==> src/rtl/uart_pkg.sv <==
// Shared types and defaults for the UART transmit path.
package uart_pkg;

  localparam int unsigned UART_DATA_BITS = 8;

  typedef enum logic {
    IDLE,
    WAIT
  } arb_state_t;

  // Transmitter FSM encoding; prefixed so it can share scope with arb_state_t.
  typedef enum logic [1:0] {
    TX_IDLE,
    TX_START,
    TX_DATA,
    TX_STOP
  } state_t;

endpackage

==> src/rtl/uart_rr_picker.sv <==
// Combinational round-robin priority encoder: rotate so (last+1) sits at bit 0,
// find the first set bit, then map the offset back to a client index.
module uart_rr_picker #(
  parameter int unsigned NUM_CLIENTS = 4,
  parameter int unsigned ID_W        = $clog2(NUM_CLIENTS)
) (
  input  logic [NUM_CLIENTS-1:0] req,
  input  logic [ID_W-1:0]        last,
  output logic                   grant_valid,
  output logic [ID_W-1:0]        grant_id
);

  logic [NUM_CLIENTS-1:0] rot;
  int unsigned            offset;

  always_comb begin
    rot = '0;
    for (int unsigned i = 0; i < NUM_CLIENTS; i++) begin
      rot[i] = req[(32'(last) + 1 + i) % NUM_CLIENTS];
    end

    // Scan downward so the lowest set offset is the one left standing.
    offset      = 0;
    grant_valid = 1'b0;
    for (int unsigned i = NUM_CLIENTS; i > 0; i--) begin
      if (rot[i-1]) begin
        grant_valid = 1'b1;
        offset      = i - 1;
      end
    end

    grant_id = ID_W'((32'(last) + 1 + offset) % NUM_CLIENTS);
  end

endmodule

==> src/rtl/uart_tx_arbiter.sv <==
// Round-robin arbiter sharing one UART transmitter among several byte producers,
// with a watchdog that aborts a frame whose tx_done never arrives.
module uart_tx_arbiter
  import uart_pkg::*;
#(
  parameter int unsigned NUM_CLIENTS    = 4,
  parameter int unsigned DATA_BITS      = UART_DATA_BITS,
  parameter int unsigned TIMEOUT_CYCLES = 256
) (
  input  logic                             clk,
  input  logic                             reset,
  input  logic [NUM_CLIENTS-1:0]           req,
  input  logic [NUM_CLIENTS*DATA_BITS-1:0] req_data,
  output logic [NUM_CLIENTS-1:0]           ack,
  output logic                             tx_start,
  output logic [DATA_BITS-1:0]             tx_data,
  input  logic                             tx_done,
  output logic                             busy,
  output logic [$clog2(NUM_CLIENTS)-1:0]   active_id,
  output logic                             timeout_err
);

  localparam int unsigned ID_W  = $clog2(NUM_CLIENTS);
  localparam int unsigned CNT_W = $clog2(TIMEOUT_CYCLES);

  arb_state_t             state_q;
  logic [ID_W-1:0]        last_q;
  logic [CNT_W-1:0]       cnt_q;
  logic [NUM_CLIENTS-1:0] ack_q;
  logic                   tx_start_q;
  logic [DATA_BITS-1:0]   tx_data_q;
  logic                   busy_q;
  logic [ID_W-1:0]        active_id_q;
  logic                   timeout_err_q;

  logic                   grant_valid;
  logic [ID_W-1:0]        grant_id;
  logic [DATA_BITS-1:0]   grant_byte_d;

  uart_rr_picker #(
    .NUM_CLIENTS (NUM_CLIENTS),
    .ID_W        (ID_W)
  ) u_picker (
    .req         (req),
    .last        (last_q),
    .grant_valid (grant_valid),
    .grant_id    (grant_id)
  );

  assign grant_byte_d = req_data[32'(grant_id)*DATA_BITS +: DATA_BITS];

  always_ff @(posedge clk or posedge reset) begin
    if (reset) begin
      state_q       <= IDLE;
      last_q        <= ID_W'(NUM_CLIENTS - 1);
      cnt_q         <= '0;
      ack_q         <= '0;
      tx_start_q    <= 1'b0;
      tx_data_q     <= '0;
      busy_q        <= 1'b0;
      active_id_q   <= '0;
      timeout_err_q <= 1'b0;
    end else begin
      ack_q         <= '0;
      tx_start_q    <= 1'b0;
      timeout_err_q <= 1'b0;
      unique case (state_q)
        IDLE: begin
          if (grant_valid) begin
            tx_data_q   <= grant_byte_d;
            active_id_q <= grant_id;
            ack_q       <= NUM_CLIENTS'(1) << grant_id;
            tx_start_q  <= 1'b1;
            busy_q      <= 1'b1;
            cnt_q       <= '0;
            state_q     <= WAIT;
          end
        end
        WAIT: begin
          cnt_q <= cnt_q + 1'b1;
          // Completion wins over a watchdog expiry landing on the same cycle.
          if (tx_done) begin
            state_q <= IDLE;
            busy_q  <= 1'b0;
            last_q  <= active_id_q;
          end else if (cnt_q == CNT_W'(TIMEOUT_CYCLES - 1)) begin
            timeout_err_q <= 1'b1;
            state_q       <= IDLE;
            busy_q        <= 1'b0;
            last_q        <= active_id_q;
          end
        end
        default: state_q <= IDLE;
      endcase
    end
  end

  assign ack         = ack_q;
  assign tx_start    = tx_start_q;
  assign tx_data     = tx_data_q;
  assign busy        = busy_q;
  assign active_id   = active_id_q;
  assign timeout_err = timeout_err_q;

endmodule
==> config.mk <==
export PLATFORM = asap7
export DESIGN_NAME = uart_tx_arbiter
export DESIGN_NICKNAME = d
export VERILOG_FILES = /design/src/rtl/uart_pkg.sv /design/src/rtl/uart_rr_picker.sv /design/src/rtl/uart_tx_arbiter.sv
export SDC_FILE = /design/constraint.sdc
export NUM_CORES = 1
export LEC_CHECK = 0
export BUFFER_PORTS_ARGS = -buffer_cell BUFx2_ASAP7_75t_R
export CELL_PAD_IN_SITES_DETAIL_PLACEMENT = 1
export CELL_PAD_IN_SITES_GLOBAL_PLACEMENT = 1
export CORE_UTILIZATION = 47
export CORNER = BC
export DETAILED_ROUTE_END_ITERATION = 7
export MAX_ROUTING_LAYER = M5
export PLACE_DENSITY_LB_ADDON = 0.1
export SYNTH_ARGS = -nofsm -noshare
export SYNTH_HDL_FRONTEND = slang
export SYNTH_SLANG_ARGS = --single-unit
==> constraint.sdc <==
# times in ps, capacitances in fF
create_clock -name clk -period 350 [get_ports clk]
set_input_delay 17.5 -clock clk [delete_from_list [all_inputs] [get_ports clk]]
set_output_delay 17.5 -clock clk [all_outputs]
set_load 5 [all_outputs]
==> impl_metrics.toml, run 1 <==
[cells_and_area]
layout-drive-gt1-share_pct = 48.65
insertedDiodeCount = 0
finish.cell_count_without_fillers = 356
final_net_count = 336
layout.filler_cells = 516
area_growth_pct = 18.92

[setup_path]
crit-reg2reg-launch = "last_q[0]"
timing.critical_path.fanout_max = 17
reg2reg_depth = 4
setup.worst_path.end_class = "flip-flop"
timing.critical_path.from = "last_q[0]"
timing.rr.end = "tx_data[2]"
timing.critical_path.arrival_ps = 292
slowest_delay_ps = 69
crit_path_end = "tx_data[2]"
setup.worst_path.start_class = "flip-flop"
cp.required_ps = 376
r2r_setup_slk_ps = 84
critical_path_class = "flip-flop to flip-flop"
crit_path_cell_trace = "OR3x1 > AOI22x1 > AO211x2 > OA211x2"
cp_slowest_cell = "AOI22x1_ASAP7_75t_R"

[synth]
synth.most_common_cell = "DFFASRHQNx1_ASAP7_75t_R"
combinational_family_with_the_most_area_after_synthesis = "compound AO/OA/AOI/OAI gates"
yosys_warnings = 1
post_synth_fa_ha_maj_area_fraction_pct = 0
synth_flop_cell = "DFFASRHQNx1_ASAP7_75t_R"
syn-cell-area_um2 = 31.52
synth_seq_cells = 28
syn_area_cell_um2 = 0.1420
synth_xor_area_share_pct = 2.035
post_synth_most_frequent_cells = "DFFASRHQNx1_ASAP7_75t_R, INVx1_ASAP7_75t_R, OA21x2_ASAP7_75t_R"
synthArstFlopShare_pct = 100.0
synth-compound-area-share_pct = 38.85
synth_cell_types = 34
synth-seq-area-share_pct = 33.67
synth_simple_gate_area_share_pct = 15.68
synth_area_leaders = "DFFASRHQNx1_ASAP7_75t_R, OA21x2_ASAP7_75t_R, AO211x2_ASAP7_75t_R"
library_cell_with_the_largest_summed_area_after_synthesis = "DFFASRHQNx1_ASAP7_75t_R"
yosys.area.top_type_share_pct = 33.67
synth_cells = 222

[placed_design]
post-dp-hpwl_um = 547.6
post-place-cells = 350
gp_congestion = 0.5211
io_buffer_count = 55

[pwr]
cellPowerDensity_nw_per_um2 = 19740
p_leak_uw = 0.01747
ir_worst_vdd_mv = 3.523

[detailed_routing]
drt_first_pass_iters = 3
routed_wire_length_um = 688
vias_per_cell = 6.750
route.antenna.remaining_nets = 0
dr.first_iter.drc_count = 58
route.vias.total = 2403
wl_per_cell_um = 1.933
drc = 0

[floorplan]
design.portCount = 56
die_height_um = 10.19
fp.dieW_um = 10.19
core_um2 = 66.05
starting_density_of_the_core_pct = 47.73
num_rows = 30
die_area_um2 = 103.8

[sta]
setup-violations-final = 0
finalMaxSlewViolations = 0
setup_total_negative_slack_ps = 0
finalHoldViolCount = 0
period_minus_slack_ps = 265.6
slew_headroom_pct = 60.26
min_period_over_period_pct = 75.88
actual_slew_at_the_worst_max_slew_pin_ps = 127.2
timing.clock.skew_ps = 4.094
max_clock_freq_mhz = 3765
grt_setup_unrepaired = "no"

[clocking]
cts_inserted_buffers = 3
postCtsSetupRepairBufs = 0
clock_tree_from_tritoncts = "done"
cts-root-buf = "BUFx2_ASAP7_75t_R"
clockBufferDepth = 2
worst_skew_pair.late_latency_ps = 40
h_tree_level_count = 1
numClockSinks = 28
clk_transition_reported_paths_ps = 37

[grt]
global_route.usage.total_pct = 10.95
first_global_vias = 2404
grt_max_degree = 29
grt_pass1_wl_um = 1101
globalRoute.totalOverflow = 0

[run]
max-cap-violations = 0

[status]
outcome = "finished, final reports clean"

[hold_path]
min_delay_path_depth = 3
worst_hold_path_type = "primary input to flip-flop"
## kinds of logic (layout without fill, tap and decap cells)
family | Yosys count | count (layout)
compound gates | 91 | 91
flops | 28 | 28
other cells | 1 | 28
xor+xnor | 4 | 4
buf+inv | 46 | 93
simple gates | 52 | 52
## power breakdown
group          internal, uW  switching [uW]
registers               173            41.9
logic                   219             254
clock network          13.6            38.9
total                   405             335
## layout by cell type, fill, tap and decap left out, types with 6 or more instances in the layout
master                    n
AND2x2_ASAP7_75t_R       19
AO21x1_ASAP7_75t_R       11
AO211x2_ASAP7_75t_R       8
AO31x2_ASAP7_75t_R        8
OAI21x1_ASAP7_75t_R       7
TIEHIx1_ASAP7_75t_R      28
OA21x2_ASAP7_75t_R       24
INVx1_ASAP7_75t_R        27
BUFx2_ASAP7_75t_R        60
AO221x1_ASAP7_75t_R       8
OR3x1_ASAP7_75t_R         6
NOR2x1_ASAP7_75t_R        9
DFFASRHQNx1_ASAP7_75t_R  28
AND3x1_ASAP7_75t_R        9
OA211x2_ASAP7_75t_R      11
## critical path, delay by kind of cell, from the launching register on
family	cells	cell delay, ps
AOI/OAI and AO/OA	3	132
DFF	1	67
and+or+nand+nor	1	48
## area by class of cell
type                    instances  area (um^2)  area share (%)
clock buffers                   3       0.2187          0.5834
clock inverters                 1      0.07290          0.1945
inverters                      29        1.356           3.617
multi-input cells             147        17.83           47.57
flip-flops and latches         28        10.61           28.32
well taps                      60        1.750           4.667
tie cells                      28        1.225           3.267
repair buffers                 60        4.418           11.79
## what timing repair did
item / in CTS / in global routing
gates resized for setup: 0 / 0
endpoints found under the hold margin: 28 / 0
hold buffers: 2 / 0
## registers in the layout (all words and copies together) (netlist names)
signal,count
cnt_q,8
tx_data,8
ack,4
active_id,2
last_q,2
busy,1
state_q,1
timeout_err,1
tx_start,1
## worst min path at each step
stage / to / startpoint / slack, ps
floorplan: timeout_err / tx_done / 21
global placement: busy / busy / 39
detailed placement: timeout_err / tx_done / 38
CTS: timeout_err / tx_done / 4
global route: state_q / tx_done / 2
finish: tx_data[5] / req_data[29] / 3
## layer usage
metal / wire (um) / vias up / GRT usage (%)
M4: 37 / 41 / 1.452
M6: 0 / 0 / -
M7: 0 / - / -
M3: 343 / 108 / 16.78
M2: 267 / 1341 / 19.56
M5: 39 / 0 / 3.149
M1: - / 913 / -
## metrics by stage
stage	utilization, %	cell area [um^2]	power (uW)	hold WS [ps]	worst slack (ps)
global placement	56.09	37.05	687.2	38.56	98.11
finish	56.76	37.49	739.8	3.204	84.43
CTS	56.76	37.49	741.7	3.635	87.38
floorplan	-	32.70	628.8	21.38	147.0
global route	56.76	37.49	764.5	1.762	76.66
detailed placement	56.09	37.05	692.1	38.08	94.18
Note: power is estimated with default switching activity, not from simulation.
==> run 2: changes to the inputs <==
- CORE_UTILIZATION: 47 -> 44
- clock period: 350 -> 260 ps (I/O delays scaled with it)
==> impl_metrics.toml, run 2 (synthesized netlist as in run 1, its figures left out) <==
[status]
outcome = "finished, final reports clean"

[pwr]
pwr-share-comb_pct = 64.2
power.clock.fraction_pct = 8.1
p_leak_uw = 0.01815
ir_worst_vdd_mv = 5.430
sequentialPowerShare_pct = 27.8
power.net_switching_uw = 445.8
cellPowerDensity_nw_per_um2 = 26360
p_int_uw = 567.0
power.share.switching_pct = 44.02

[clocking]
cts_resized = 0
postCtsSetupRepairBufs = 0
worst_skew_pair.late_latency_ps = 39
clock_tree_from_tritoncts = "done"
clk_transition_reported_paths_ps = 35
h_tree_level_count = 1
cts_inserted_buffers = 3
cts-root-buf = "BUFx2_ASAP7_75t_R"
numClockSinks = 28
clockBufferDepth = 2

[sta]
setup-violations-final = 0
finalMaxSlewViolations = 0
finalHoldViolCount = 0
max_clock_freq_mhz = 4332
timing.clock.skew_ps = 4.309
min_period_over_period_pct = 88.78
slew_headroom_pct = 67.21
period_minus_slack_ps = 230.8
grt_setup_unrepaired = "no"
actual_slew_at_the_worst_max_slew_pin_ps = 104.9
setup_total_negative_slack_ps = 0

[detailed_routing]
wl_per_cell_um = 1.842
m3_wirelength_um = 330
drt_first_pass_iters = 4
routed_wire_length_um = 678
vias_per_cell = 6.500
route.vias.total = 2392
detail_route.wirelength.m2_um = 274
dr.first_iter.drc_count = 61
route.antenna.remaining_nets = 0
drc = 0
detailroute.wirelength.m4_um = 41

[cells_and_area]
postLayoutCellArea_um2 = 38.42
area_growth_pct = 21.88
layout.core_utilization_pct = 54.49
layout_common_cells = "BUFx2_ASAP7_75t_R, DFFASRHQNx1_ASAP7_75t_R, TIEHIx1_ASAP7_75t_R"
insertedDiodeCount = 0
most_common_cell_after_layout_fill_and_taps_aside = "BUFx2_ASAP7_75t_R"
final_net_count = 346
layout-drive-gt1-share_pct = 50.33

[hold_path]
holdCritStartpoint = "req_data[29]"
min_delay_path_depth = 3
timing.hold.worst_endpoint = "tx_data[5]"
worst_hold_path_type = "primary input to flip-flop"

[placed_design]
post_dp_cell_area_um2 = 37.37
io_buffer_count = 55
gp_congestion = 0.5511
post-dp-hpwl_um = 536

[setup_path]
worst_path_dominant_cell_family = "flip-flops"
critical_path_class = "flip-flop to flip-flop"
timing.critical_path.fanout_max = 17
setup.worst_path.start_class = "flip-flop"
crit-reg2reg-launch = "last_q[0]"
setup.worst_path.end_class = "flip-flop"
critPathBufInv = 1
timing.critical_path.arrival_ps = 257
timing.rr.end = "tx_data[0]"
reg2reg_depth = 5
r2r_setup_slk_ps = 29
cp_slowest_cell = "DFFASRHQNx1_ASAP7_75t_R"
crit_path_cell_trace = "OR3x1 > AOI22x1 > BUFx3 > AO211x2 > OA211x2"
cp.required_ps = 286
slowest_delay_ps = 67

[floorplan]
die_area_um2 = 109.5
design.portCount = 56
die_height_um = 10.46
fp.dieW_um = 10.46
starting_density_of_the_core_pct = 44.71
core_um2 = 70.51
num_rows = 31

[grt]
global_route.usage.total_pct = 9.877
first_global_vias = 2294
globalRoute.totalOverflow = 0
grt_max_degree = 19
grt_pass1_wl_um = 1084

[run]
max-cap-violations = 0
run 2: worst max-delay path by stage:
stage,startpoint,endpoint,slack (ps),cells past startpoint
finish,last_q[0],tx_data[0],29,5
global route,last_q[0],tx_data[0],24,5
CTS,last_q[0],tx_data[0],32,5
detailed placement,last_q[0],tx_data[0],39,5
global placement,last_q[0],tx_data[0],42,5
floorplan,cnt_q[3],last_q[1],57,5
run 2: power by group through the flow:
stage / Combinational, uW / Sequential (uW) / Clock [uW]
floorplan: 578 / 269 / 0
global placement: 646 / 286 / 0
detailed placement: 651 / 287 / 0
CTS: 653 / 282 / 83.4
global route: 678 / 286 / 86.7
finish: 650 / 281 / 81.7
run 2: final cells by class:
cell class                 count  area (um^2)
clock buffer                   4       0.3937
inverter                      29        1.356
multi-input combinational    147        17.83
timing repair buffer          70        5.190
sequential                    28        10.61
fill                         529        32.09
tap                           62        1.808
tie                           28        1.225
run 2: worst min-delay path: cells and delay by family:
family	cells	cell delay, ps
compound gates	2	31
buf+inv	1	11
run 2: metal layers:
layer  track usage (%)  vias up  part of all wire (%)
M1                   -      934                     -
M2               17.31     1313                    40
M3               15.23      107                    49
M4               1.984       38                   6.0
M5               2.409        0                   4.7
M6                   -        0                     0
M7                   -        -                     0
run 2: timing repair:
item,in CTS,in global routing
hold buffers,3,6
endpoints found under the setup margin,0,0
endpoints found under the hold margin,17,6
run 2: metrics by stage:
stage               setup slack, ps  std cells  hold slack, ps  total power [uW]
floorplan                     57.04        249           16.88             846.4
detailed placement            38.93        355           33.62             937.3
global placement              41.66        355           34.12             931.5
global route                  24.20        368          0.4462              1051
finish                        29.17        368           2.192              1013
CTS                           31.69        362        0.009572              1018
